### config.mk
export PLATFORM = ihp-sg13g2
export DESIGN_NAME = id_stage
export DESIGN_NICKNAME = d
export VERILOG_FILES = /design/src/rtl/id_stage_pkg.sv /design/src/rtl/id_stage_regfile.sv /design/src/rtl/id_stage.sv
export SDC_FILE = /design/constraint.sdc
export NUM_CORES = 2
export LEC_CHECK = 0
export BUFFER_PORTS_ARGS = -buffer_cell sg13g2_buf_2
export CAP_MARGIN = 20
export CORE_ASPECT_RATIO = 0.9
export CORE_MARGIN = 25
export CORE_UTILIZATION = 60
export CTS_BUF_LIST = sg13g2_buf_8
export DETAILED_ROUTE_END_ITERATION = 8
export GPL_TIMING_DRIVEN = 1
export PLACE_DENSITY = 0.77
export SKIP_CTS_REPAIR_TIMING = 1
export SKIP_LAST_GASP = 1
export SLEW_MARGIN = 10
export SYNTH_ARGS = -nofsm -noshare
export SYNTH_HDL_FRONTEND = slang
export SYNTH_SLANG_ARGS = --single-unit
### constraint.sdc
create_clock -name clk -period 1.28 [get_ports clk]
set_input_delay 0 -clock clk [delete_from_list [all_inputs] [get_ports clk]]
set_output_delay 0 -clock clk [all_outputs]
set_load 0.02 [all_outputs]
### src/rtl/id_stage_pkg.sv
// id_stage_pkg: MIPS opcode, funct and ALUOp encodings shared by the ID and EX stages.
package id_stage_pkg;

    localparam logic [5:0] OP_RTYPE = 6'b000000;
    localparam logic [5:0] OP_LW    = 6'b100011;
    localparam logic [5:0] OP_SW    = 6'b101011;
    localparam logic [5:0] OP_ADDI  = 6'b001000;
    localparam logic [5:0] OP_BEQ   = 6'b000100;

    localparam logic [5:0] FN_ADD = 6'b000000;
    localparam logic [5:0] FN_SUB = 6'b000001;
    localparam logic [5:0] FN_MUL = 6'b000010;

    localparam logic [1:0] ALUOP_MEM   = 2'b00;
    localparam logic [1:0] ALUOP_BEQ   = 2'b01;
    localparam logic [1:0] ALUOP_RTYPE = 2'b10;

    typedef struct packed {
        logic       legal;
        logic       alu_src;
        logic [1:0] alu_op;
        logic       branch;
        logic       mem_read;
        logic       mem_write;
        logic       reg_write;
        logic       uses_rt;
        logic       dest_is_rd;
    } ctrl_t;

    function automatic ctrl_t decode(input logic [31:0] instr);
        ctrl_t c;
        c = '0;
        case (instr[31:26])
            OP_RTYPE: begin
                c.legal      = instr[5:0] inside {FN_ADD, FN_SUB, FN_MUL};
                c.alu_op     = ALUOP_RTYPE;
                c.reg_write  = 1'b1;
                c.uses_rt    = 1'b1;
                c.dest_is_rd = 1'b1;
            end
            OP_LW: begin
                c.legal     = 1'b1;
                c.alu_src   = 1'b1;
                c.mem_read  = 1'b1;
                c.reg_write = 1'b1;
            end
            OP_SW: begin
                c.legal     = 1'b1;
                c.alu_src   = 1'b1;
                c.mem_write = 1'b1;
                c.uses_rt   = 1'b1;
            end
            OP_ADDI: begin
                c.legal     = 1'b1;
                c.alu_src   = 1'b1;
                c.reg_write = 1'b1;
            end
            OP_BEQ: begin
                c.legal   = 1'b1;
                c.alu_op  = ALUOP_BEQ;
                c.branch  = 1'b1;
                c.uses_rt = 1'b1;
            end
            default: c = '0;
        endcase
        return c;
    endfunction

endpackage

### src/rtl/id_stage_regfile.sv
// regfile: 32x32 register file with write-before-read bypass and optional hardwired zero register.
module regfile #(
    parameter bit ZERO_REG = 1'b1
) (
    input  logic        clk,
    input  logic        reset,
    input  logic        we,
    input  logic [4:0]  waddr,
    input  logic [31:0] wdata,
    input  logic [4:0]  raddr1,
    input  logic [4:0]  raddr2,
    output logic [31:0] rdata1,
    output logic [31:0] rdata2
);

    logic [31:0] mem [32];

    always_ff @(posedge clk or negedge reset) begin
        if (!reset) begin
            for (int i = 0; i < 32; i++) mem[i] <= '0;
        end else if (we && !(ZERO_REG && waddr == 5'd0)) begin
            mem[waddr] <= wdata;
        end
    end

    // A same-cycle writeback wins over the stored value, except into a hardwired r0.
    assign rdata1 = (ZERO_REG && raddr1 == 5'd0) ? '0 : (we && waddr == raddr1) ? wdata : mem[raddr1];
    assign rdata2 = (ZERO_REG && raddr2 == 5'd0) ? '0 : (we && waddr == raddr2) ? wdata : mem[raddr2];

endmodule

### src/rtl/id_stage.sv
// id_stage: MIPS instruction decode, load-use hazard detection and ID/EX pipeline register.
module id_stage
    import id_stage_pkg::*;
#(
    parameter bit ZERO_REG = 1'b1
) (
    input  logic        clk,
    input  logic        reset,
    input  logic        in_valid,
    input  logic [31:0] instr,
    input  logic [31:0] pc,
    input  logic        flush,
    input  logic        wb_en,
    input  logic [4:0]  wb_addr,
    input  logic [31:0] wb_data,
    output logic        stall,
    output logic        out_valid,
    output logic [31:0] rs,
    output logic [31:0] rt,
    output logic [31:0] sign_ext,
    output logic        ALUSrc,
    output logic [1:0]  ALUOp,
    output logic [5:0]  funct,
    output logic        branch,
    output logic        mem_read,
    output logic        mem_write,
    output logic        reg_write,
    output logic [4:0]  dest_reg,
    output logic [31:0] pcout,
    output logic        illegal
);

    ctrl_t       c;
    logic [4:0]  dest;
    logic [31:0] rs_val;
    logic [31:0] rt_val;
    logic        accept;
    logic        load;
    logic        bad;

    assign c    = decode(instr);
    assign dest = c.dest_is_rd ? instr[15:11] : c.reg_write ? instr[20:16] : 5'd0;

    // The load sitting in ID/EX has not produced its data yet; hold the dependent instruction.
    assign stall = in_valid & out_valid & mem_read & (dest_reg != 5'd0)
                 & ((dest_reg == instr[25:21]) | (c.uses_rt & (dest_reg == instr[20:16])))
                 & ~flush;

    assign accept = in_valid & ~flush & ~stall;
    assign load   = accept & c.legal;
    assign bad    = accept & ~c.legal;

    regfile #(.ZERO_REG(ZERO_REG)) u_regfile (
        .clk    (clk),
        .reset  (reset),
        .we     (wb_en),
        .waddr  (wb_addr),
        .wdata  (wb_data),
        .raddr1 (instr[25:21]),
        .raddr2 (instr[20:16]),
        .rdata1 (rs_val),
        .rdata2 (rt_val)
    );

    always_ff @(posedge clk or negedge reset) begin
        if (!reset) begin
            out_valid <= 1'b0;
            rs        <= '0;
            rt        <= '0;
            sign_ext  <= '0;
            ALUSrc    <= 1'b0;
            ALUOp     <= '0;
            funct     <= '0;
            branch    <= 1'b0;
            mem_read  <= 1'b0;
            mem_write <= 1'b0;
            reg_write <= 1'b0;
            dest_reg  <= '0;
            pcout     <= '0;
            illegal   <= 1'b0;
        end else begin
            out_valid <= load;
            rs        <= load ? rs_val : '0;
            rt        <= load ? rt_val : '0;
            sign_ext  <= load ? {{16{instr[15]}}, instr[15:0]} : '0;
            ALUSrc    <= load & c.alu_src;
            ALUOp     <= load ? c.alu_op : '0;
            funct     <= load ? instr[5:0] : '0;
            branch    <= load & c.branch;
            mem_read  <= load & c.mem_read;
            mem_write <= load & c.mem_write;
            reg_write <= load & c.reg_write;
            dest_reg  <= load ? dest : '0;
            pcout     <= load ? pc : '0;
            illegal   <= bad;
        end
    end

endmodule

### ihp-sg13g2_excerpts/config.mk
# From ihp-sg13g2/config.mk (excerpt)
# A value set with ?= is a default, which the design's own settings replace.
export DONT_USE_CELLS += \
sg13g2_lgcp_1 \
sg13g2_sighold \
sg13g2_slgcp_1 \
sg13g2_dfrbp_2
export MIN_ROUTING_LAYER    ?= Metal2
export MAX_ROUTING_LAYER    ?= Metal5
### ihp-sg13g2_excerpts/tech.lef
# From ihp-sg13g2/lef/sg13g2_tech.lef (excerpt)
LAYER Metal2
  TYPE ROUTING ;
  DIRECTION VERTICAL ;
  PITCH 0.48 ;
  WIDTH 0.20 ;
END Metal2
LAYER Metal3
  TYPE ROUTING ;
  DIRECTION HORIZONTAL ;
  PITCH 0.42 ;
  WIDTH 0.20 ;
END Metal3
LAYER Metal4
  TYPE ROUTING ;
  DIRECTION VERTICAL ;
  PITCH 0.48 ;
  WIDTH 0.20 ;
END Metal4
LAYER Metal5
  TYPE ROUTING ;
  DIRECTION HORIZONTAL ;
  PITCH 0.42 ;
  WIDTH 0.20 ;
END Metal5
# From ihp-sg13g2/lef/sg13g2_stdcell.lef (excerpt)
SITE CoreSite
  CLASS CORE ;
  SIZE 0.48 BY 3.78 ;
END CoreSite
### ihp-sg13g2_excerpts/setRC.tcl
# From ihp-sg13g2/setRC.tcl (excerpt)
# Resistance in kohm and capacitance in pF, per um of wire. Final timing uses extracted values instead.
set_layer_rc -layer Metal2 -resistance 2.53519E-03 -capacitance 1.69121E-04
set_layer_rc -layer Metal3 -resistance 1.54329E-03 -capacitance 1.82832E-04
set_layer_rc -layer Metal4 -resistance 6.31424E-04 -capacitance 1.66454E-04
set_layer_rc -layer Metal5 -resistance 6.84051E-04 -capacitance 8.57431E-05
set_wire_rc -signal -resistance 2.07259E-03 -capacitance 1.73072E-04
set_wire_rc -clock -resistance 2.48603E-03 -capacitance 1.44812E-04
### ihp-sg13g2_excerpts/cells.lib
/* Excerpt of the cell library that the flow read, with its values unchanged. It holds, for a
   selection of cell families, the type with the most instances after synthesis. Some cells of the
   worst setup path after layout are included. Delay tables are given for some arcs of that path.
   The other tables are samples, cut to their first index points. Other cells, attributes and tables
   are omitted. */
/* ihp-sg13g2/lib/sg13g2_stdcell_typ_1p20V_25C.lib */
library (sg13g2_stdcell_typ_1p20V_25C) {
  delay_model : table_lookup;
  capacitive_load_unit (1,pf);
  leakage_power_unit : "1pW";
  time_unit : "1ns";
  voltage_unit : "1V";
  nom_temperature : 25;
  nom_voltage : 1.2;
  operating_conditions (sg13g2_stdcell_typ_1p20V_25C) {
    process : 1;
    temperature : 25;
    voltage : 1.2;
  }
  power_lut_template (POWER_7x7ds1) {
    variable_1 : input_transition_time;
    variable_2 : total_output_net_capacitance;
  }
  lu_table_template (TIMING_DELAY_7x7ds1) {
    variable_1 : input_net_transition;
    variable_2 : total_output_net_capacitance;
  }
  power_lut_template (passive_POWER_7x1ds1) {
    variable_1 : input_transition_time;
  }
  cell (sg13g2_buf_8) {
    area : 23.5872;
    pin (X) {
      direction : "output";
      function : "A";
      timing () {
        related_pin : "A";
        timing_sense : positive_unate;
        timing_type : combinational;
        cell_fall (TIMING_DELAY_7x7ds1) {
          index_1 ("0.0186, 0.0966, 0.174, 0.3294, 0.6408, 1.263, 2.5074");
          index_2 ("0.001, 0.1872, 0.312, 0.5184, 0.864, 1.44, 2.4");
          values ( \
            "0.0630408, 0.128584, 0.164302, 0.222447, 0.319423, 0.480942, 0.749679", \
            "0.100198, 0.166951, 0.202729, 0.260967, 0.357986, 0.519298, 0.787991", \
            "0.124937, 0.193854, 0.229647, 0.287936, 0.384826, 0.546217, 0.814808", \
            "0.160674, 0.234479, 0.270332, 0.328381, 0.425315, 0.58644, 0.855168", \
            "0.209615, 0.292884, 0.329405, 0.386781, 0.483137, 0.643491, 0.912004", \
            "0.270826, 0.368124, 0.405768, 0.465241, 0.5607, 0.720198, 0.98756", \
            "0.347584, 0.465706, 0.509064, 0.569767, 0.666411, 0.82741, 1.09411" \
          );
        }
      }
    }
    pin (A) {
      direction : "input";
      capacitance : 0.00856578;
    }
  }
  cell (sg13g2_dfrbpq_1) {
    area : 48.9888;
    cell_leakage_power : 510.516;
    pin (Q) {
      direction : "output";
      function : "IQ";
    }
    pin (CLK) {
      direction : "input";
      capacitance : 0.00276968;
      internal_power () {
        rise_power (passive_POWER_7x1ds1) {
          index_1 ("0.0186, 0.0966");
          values ( \
            "0.0110468, 0.0106605" \
          );
        }
      }
    }
    pin (D) {
      direction : "input";
      capacitance : 0.00141962;
    }
    pin (RESET_B) {
      direction : "input";
      capacitance : 0.00508666;
    }
    ff (IQ,IQN) {
      clear : "RESET_B'";
      clocked_on : "CLK";
      next_state : "D";
    }
  }
  cell (sg13g2_mux2_1) {
    area : 18.144;
    cell_leakage_power : 246.339;
    pin (X) {
      direction : "output";
      function : "(!S*A0)+(S*A1)";
      internal_power () {
        related_pin : "S";
        rise_power (POWER_7x7ds1) {
          index_1 ("0.0186, 0.0966, 0.174");
          index_2 ("0.001, 0.0234");
          values ( \
            "0.00907677, 0.00945737", \
            "0.00898543, 0.00934673", \
            "0.00895423, 0.00924473" \
          );
        }
      }
    }
    pin (A0) {
      direction : "input";
      capacitance : 0.00278055;
    }
    pin (A1) {
      direction : "input";
      capacitance : 0.00288461;
    }
    pin (S) {
      direction : "input";
      capacitance : 0.00505031;
    }
  }
  cell (sg13g2_nand2_1) {
    area : 7.2576;
    cell_leakage_power : 81.2456;
    pin (Y) {
      direction : "output";
      function : "!(A*B)";
    }
    pin (A) {
      direction : "input";
      capacitance : 0.00288593;
    }
    pin (B) {
      direction : "input";
      capacitance : 0.00297812;
    }
  }
  cell (sg13g2_o21ai_1) {
    area : 9.072;
    cell_leakage_power : 126.64;
    pin (Y) {
      direction : "output";
      function : "!((A1+A2)*B1)";
      timing () {
        related_pin : "A2";
        timing_sense : negative_unate;
        timing_type : combinational;
        cell_fall (TIMING_DELAY_7x7ds1) {
          index_1 ("0.0186, 0.0966, 0.174, 0.3294, 0.6408, 1.263, 2.5074");
          index_2 ("0.001, 0.0234, 0.039, 0.0648, 0.108, 0.18, 0.3");
          values ( \
            "0.0393224, 0.133673, 0.19786, 0.304057, 0.481726, 0.777599, 1.27088", \
            "0.0625656, 0.168741, 0.233757, 0.340186, 0.518086, 0.81456, 1.30742", \
            "0.0752713, 0.197652, 0.26575, 0.373535, 0.551716, 0.848064, 1.34173", \
            "0.0903018, 0.244209, 0.320506, 0.435625, 0.617644, 0.914489, 1.40805", \
            "0.105905, 0.314431, 0.408094, 0.540585, 0.739224, 1.04678, 1.54334", \
            "0.119384, 0.412472, 0.536391, 0.703169, 0.938571, 1.28172, 1.80436", \
            "0.127418, 0.532428, 0.707497, 0.935265, 1.23622, 1.65535, 2.25106" \
          );
        }
      }
    }
    pin (A1) {
      direction : "input";
      capacitance : 0.00337155;
    }
    pin (A2) {
      direction : "input";
      capacitance : 0.0033406;
    }
    pin (B1) {
      direction : "input";
      capacitance : 0.00320963;
    }
  }
}
Word-level counts from Yosys, hierarchy flattened
Index checks and enable logic that the tools add are counted.

word-level totals
  register bits = 1,172
  input bits = 106
  output and inout port bits = 149
  word-level logic and storage cells = 129

cells by class
  order comparisons = 4
  eq/ne operators = 10
  muxes and demuxes = 31
  bitwise gates (word level) = 22
  reduce and logical (&&, ||, !) cells = 16

operators by type and width
  kind                                                                           count
  1024-bit bitwise mux                                                           1
  32-bit 2-to-1 mux                                                              13
  32-bit binary-select mux with 5-bit select                                     2
  32-bit demux with 5-bit select                                                 1
  5-bit equality test                                                            4
  6-bit greater-or-equal comparator (second input constant)                      3
  5-bit inverter with 6-bit output                                               3
  1-bit bitwise AND                                                              15
  5-bit logical NOT                                                              3
  5-bit 2-to-1 mux                                                               3
  6-bit equality test (second input constant)                                    2
  6-bit logical NOT                                                              2
  3-bit OR reduction                                                             3
  1-bit 2-to-1 mux                                                               7
  6-bit by 1-bit equality test with 1-bit output (second input constant)         1
  6-bit by 2-bit equality test with 1-bit output (second input constant)         1
  6-bit by 3-bit equality test with 1-bit output (second input constant)         1
  6-bit by 4-bit equality test with 1-bit output (second input constant)         1
  6-bit by 1-bit less-than comparator with 1-bit output (second input constant)  1
  6-bit 2-to-1 mux                                                               1
  5-bit nonzero test                                                             1
  1-bit logical AND                                                              4
  2-bit case mux with 2 select lines                                             1
  4-bit OR reduction                                                             1
  6 further kinds                                                                8

Logic depth before layout (Yosys ltp)
  depth in word-level cells = 11
  mapped depth = 10
  depth with buffers taken out = 6

Hierarchy
Synthesis repeated with hierarchy kept, for this count alone.

unflattened totals
  cell total of the unflattened synthesis = 4,480
  area, all modules = 112,004.6 um^2

modules (own cells, without submodules)
  module    times used  cells an instance  area each (um^2)  seq. area each (um^2)
  regfile   1           3,998              102,662.5         48,596.9
  id_stage  1           482                9,342.1           6,123.6

Least setup slack after synthesis
Ideal clock, no wire load.

  kind = reg-to-reg
  start = reg dest_reg[2]
  end = reg rs[21]
  setup time = 0.139 ns
  data arrival time = 1.073 ns
  data required time = 1.141 ns
  setup slack = 0.068 ns
  stages on the path, launching flop included = 9
  buffers on the path = 2
  clock period less this slack = 1.212 ns
  cells stage by stage = dfrbpq_1 > xor2_1 > nor4_2 > and2_1 > a22oi_1 > o21ai_1 > buf_8 > buf_8 > a221oi_1

between the ends
  word-level cells in the longest chain between the ends = 9
  elaborated cells between the ends (all ways) = 12
  classes of those cells = eq/ne (2); mux (1); bitwise (8); reduce/logical (1)

ends and longest elaborated chain
  what                    RTL line        RTL
  from (decl)             id_stage.sv:28  output logic [4:0] dest_reg,
  from (signal assigned)  id_stage.sv:93  dest_reg <= load ? dest : '0;
  5-bit equality test     id_stage.sv:46  & ((dest_reg == instr[25:21]) | (c.uses_rt & (dest_reg == instr[20:16])))
  1-bit bitwise AND       id_stage.sv:46
  1-bit OR                id_stage.sv:46
  1-bit bitwise AND *     id_stage.sv:46
  1-bit bitwise AND *     id_stage.sv:47  & ~flush;
  1-bit inverter *        id_stage.sv:49  assign accept = in_valid & ~flush & ~stall;
  1-bit bitwise AND *     id_stage.sv:49
  1-bit bitwise AND *     id_stage.sv:50  assign load = accept & c.legal;
  32-bit 2-to-1 mux *     id_stage.sv:83  rs <= load ? rs_val : '0;
  to (signal assigned)    id_stage.sv:83
  to (decl)               id_stage.sv:18  output logic [31:0] rs,

Every way passes the cells marked *; elsewhere a longest branch is shown, timed or not.
A chain may end at the register's enable or synchronous reset.

Final worst setup path
  start = reg dest_reg[0]
  end = reg rt[3]

between the ends
  word-level cells in the longest chain between the ends = 9
  elaborated cells between the ends (all ways) = 12
  classes of those cells = eq/ne (2); mux (1); bitwise (8); reduce/logical (1)

ends and longest elaborated chain
  what                  RTL line        RTL
  5-bit equality test   id_stage.sv:46
  1-bit bitwise AND     id_stage.sv:46
  1-bit OR              id_stage.sv:46
  1-bit bitwise AND *   id_stage.sv:46
  1-bit bitwise AND *   id_stage.sv:47
  1-bit inverter *      id_stage.sv:49
  1-bit bitwise AND *   id_stage.sv:49
  1-bit bitwise AND *   id_stage.sv:50
  32-bit 2-to-1 mux *   id_stage.sv:84  rt <= load ? rt_val : '0;
  to (signal assigned)  id_stage.sv:84
  to (decl)             id_stage.sv:19  output logic [31:0] rt,

Marked as above.

Cells and area after synthesis, for the excerpt's cell types
instances and area
  cell type         count  total area (um^2)
  dfrbpq_1          1,117  54,720.5
  mux2_1            987    17,908.1
  nand2_1           212    1,538.6
  o21ai_1           202    1,832.5
  buf_8             137    3,231.4
  other types (33)  1,634  29,852.2
  total             4,289  109,083.4

Cell delays on the worst setup path of the routed design
Loads are pin plus wire capacitance. Wire resistance can move a delay away from a plain table lookup.

start of the path
  kind = reg-to-reg
  clock arrival at the launching flip-flop = 0.4498 ns

arc by arc
  cell type  pins      transitions   input wire delay (ns)  input transition (ns)  fanout  output load (pF)  arc delay (ns)  output arrival (ns)
  dfrbpq_2   CLK -> Q  rise -> rise  0.0000                 0.0339                 3       0.0216            0.2070          0.6568
  buf_1      A -> X    rise -> rise  0.0004                 0.0560                 1       0.0096            0.0909          0.7480
  xor2_1     A -> X    rise -> rise  0.0001                 0.0484                 1       0.0085            0.1307          0.8788
  nor3_2     A -> Y    rise -> fall  0.0001                 0.0959                 2       0.0140            0.0765          0.9554
  a22oi_1    A2 -> Y   fall -> rise  0.0002                 0.0495                 3       0.0167            0.1660          1.1216
  o21ai_1    A2 -> Y   rise -> fall  0.0001                 0.1725                 1       0.0101            0.1247          1.2464
  buf_8      A -> X    fall -> fall  0.0001                 0.0840                 6       0.0818            0.1209          1.3675
  buf_8      A -> X    fall -> fall  0.0044                 0.0477                 8       0.0998            0.1071          1.4789
  nor4_2     B -> Y    fall -> rise  0.0087                 0.0567                 1       0.0164            0.2112          1.6988
  buf_2      A -> X    rise -> rise  0.0005                 0.1923                 1       0.0049            0.1280          1.8273

end of the path
  data arrival time = 1.8273 ns
  data required time = 1.6201 ns
  setup slack = -0.2073 ns

==> summary.md <==
Dividing the final minimum period by the clock period gives 116%. A synthesized cell averages 25.4 um^2. After detailed routing, the wire length on Metal2 is 130000 um. Wire segments on Metal3 add up to 134000 um in the final route. The gate family responsible for the most delay along the worst path is buffers and inverters.

The highest metal layer with signal wires is Metal5. The initial antenna violation count was 1. The count of different cell masters after synthesis was 38.

With fillers left out, the area of the finished cells amounts to 128000 um^2. After detailed routing, the number of remaining DRC violations is 0. The cell with the most instances after synthesis was dfrbpq_1.

From left edge to right edge, the die measures 499 um. For the number of detailed-routing iterations run before antenna repair, the log shows 5. At the pin with the least slew margin, the transition time is 0.356 ns. The worst stage delay on the critical path is 0.21 ns, and the sequential share of the synthesized area is 50.2%. Prior to clock tree synthesis, the placed netlist has a worst setup slack of -0.535 ns. For the maximum level of the CTS H-tree, the log shows 5. The clock tree root buffer cell was buf_8. The area growth from synthesis to layout is 17.5%. Number of endpoints with negative hold slack in the final report: 0. Post-synthesis cell count: 4289. The run gives -0.207 ns as the final worst slack. The flow ran to the end, but the final reports show violations.

In this run, the number of DRC markers left after iteration 0 of detailed routing was 3536. The final non-filler cell total was 5586. The post-route minimum period works out to 1.49 ns. The critical path goes through buf_1 > xor2_1 > nor3_2 > a22oi_1 > o21ai_1 > buf_8 > buf_8 > nor4_2 > buf_2. Final wirelength: 282000 um. The total of max-cap violations is 0, and the antenna violation net count after detailed routing is 0. For the post-place instance area, the log shows 121000 um^2. The number of max-fanout violations in the final report was 1; the total leakage power was 4460 nW. The cell type with the highest aggregate area in the netlist was dfrbpq_1. The total number of placement rows came out at 106. Total design power: 92.4 mW.

The worst min-delay path class is in -> reg. The top-level I/O count came out at 255. The checks that failed: max-fanout violations, negative setup slack. The run gives 0 as the number of max-slew violations in the final report. For this design, the sink count on the clock tree is 1117.

STA puts the critical path data arrival time at 1.83 ns. Number of warnings issued by yosys: 1. Counting flops per register, the top entry is u_regfile.mem. Dominant synthesized flop cell: dfrbpq_1. By count the netlist is led by dfrbpq_1, mux2_1, mux4_1, nand2_1, o21ai_1. The worst-case IR drop observed on VDD is 0.0106 V. Class of the most critical setup path: reg -> reg. During placement, the flow inserted port buffers numbering 254. In this run the cell area of the synthesized design comes to 109000 um^2. TritonCTS built the clock tree. For the die footprint, the log shows 227000 um^2. The critical path capture point type is a flip-flop. Entering global routing, the biggest net connects 17 pins. The estimated wirelength of the detail-placed design came out at 213000 um. Along the worst path, the maximum fanout reaches 8. The clock passes through at most 4 buffers. The slowest stage of the critical path belongs to the cell dfrbpq_2.

Setup repair after global routing could not meet its margin everywhere. Yosys attributes the largest share of cell area to dfrbpq_1, mux2_1, mux4_1. The register with the most flip-flops in the layout has 992 of them. The average routed wire per standard cell works out to 50.4 um. By instance count, the cell type seen most on the critical path is buf_8. Setup violations remaining at the end of the flow were counted as 99. Tap insertion was completed with 0 tapcells. At the worst endpoint, the required time is 1.62 ns.

The starting utilization of the core area is 60.7%, and the number of nets produced by synthesis is 4395. Across the routed clock network, the largest skew measured is 0.0291 ns. The clock input transition at the sequential cells of the worst setup and hold paths was 0.03 ns; the synthesis-stage register bit count was 1117. After detailed placement, the design holds a cell count of 5270. The number of global-route vias before repair was 43569; the first-pass GRT wire length was 388000 um. In this run the biggest area consumer among cell types represents 50.2% of the synthesized area. For this run, the top clock speed supported by timing is 672 MHz. The headroom to the max-slew limit was 85.8%. Summed over all layers, the global routing overflow is 0. STA classifies the critical path startpoint as a flip-flop. For this design the ratio of total power to cell area is 721 nW/um^2.

The placer congestion estimate was 0.575; the total via count after detailed routing was 43736. Adding up every negative setup slack in the final design gives -7.42 ns. Global routing consumed, over all layers together, 15.1% of the routing resources. The core region area is 180000 um^2, and the height of the chip is 455 um.

Together, buffers and inverters on the worst path number 4. Using the TritonRoute via totals, the vias-per-cell ratio works out to 7.83. Buffers inserted during clock tree synthesis total 189. The later pin in the worst-skew pair is clocked with a latency of 0.48 ns. The length of routed Metal4 wiring is 16900 um, and the number of nets in the final layout is 5679. The share of layout cells above drive strength 1 is 20.8%.
==> per-stage QoR <==
step                      hold slack (ns)  util [%]
after floorplan                    0.0865         -
after global placement              0.151      67.2
after detailed placement            0.152      67.2
after CTS                          -0.392      69.8
after global routing             -0.00898      71.2
final                              0.0597      71.3
==> layer usage <==
layer	global-route usage (%)	vias up
Metal1	-	20012
Metal2	33.6	21682
Metal3	26.4	1978
Metal4	1.03	64
Metal5	0.0815	-
==> where the power goes <==
part	total, mW	internal, mW	switching [mW]
Clock	20.9	11.6	9.26
Sequential	58.3	55.0	3.27
Combinational	13.2	8.09	5.15
==> path summary, 6_finish.rpt <==
path	startpoint	to	slack [ns]	cells past startpoint
max in group asynchronous	reset	u_regfile.mem[60]	0.31	7
hold / removal	instr[17]	dest_reg[1]	0.06	6
hold reg to reg	u_regfile.mem[858]	u_regfile.mem[858]	0.30	2
setup reg to reg	dest_reg[0]	rt[3]	-0.21	9
setup / recovery	dest_reg[0]	rt[3]	-0.21	9
min in group asynchronous	reset	u_regfile.mem[642]	0.35	4
==> worst min-delay path: stages <==
cell and delay [ns]:
buf_2 0.09, buf_8 0.11, buf_1 0.09, nand3_1 0.05
o21ai_1 0.05, and2_1 0.08
==> area by class of cell <==
type / count / area, um^2
multi-input combinational: 2610 / 47000
sequential: 1117 / 54700
clock buffer: 202 / 4760
inverter: 36 / 203
antenna: 2 / 10.9
timing repair buffer: 1619 / 21400
fill: 6832 / 51700
==> cell usage in the layout, fill, tap and decap left out, types with 7 or more instances in the layout <==
master and count:
a21oi_1 39, nor3_2 17, xor2_1 17, and2_1 107, buf_1 617, o21ai_1 202
mux2_1 987, nor3_1 42, inv_1 32, a221oi_1 106, a21oi_2 11, nand3_1 36
a22oi_1 51, nand4_1 16, a21o_1 8, nand3b_1 7, nand2_1 212, nand2b_1 61
buf_4 127, or3_1 10, dlygate4sd3_1 102, nor4_2 14, and3_1 7, buf_16 82
mux4_1 469, buf_2 456, dfrbpq_1 1113, buf_8 437, nor2b_1 41, nor4_1 19
nor2_1 107, or2_1 8
==> kinds of logic (layout without fill, tap and decap cells) <==
logic type,after synthesis,in the layout,share of synthesized area [%]
mux,1456,1456,32.8
simple gates,717,717,5.72
xor+xnor,20,20,0.266
compound gates,417,417,4.12
buf+inv,562,1857,6.93
flops,1117,1117,50.2
other cells,0,2,0
Note: power is estimated with default switching activity, not from simulation.
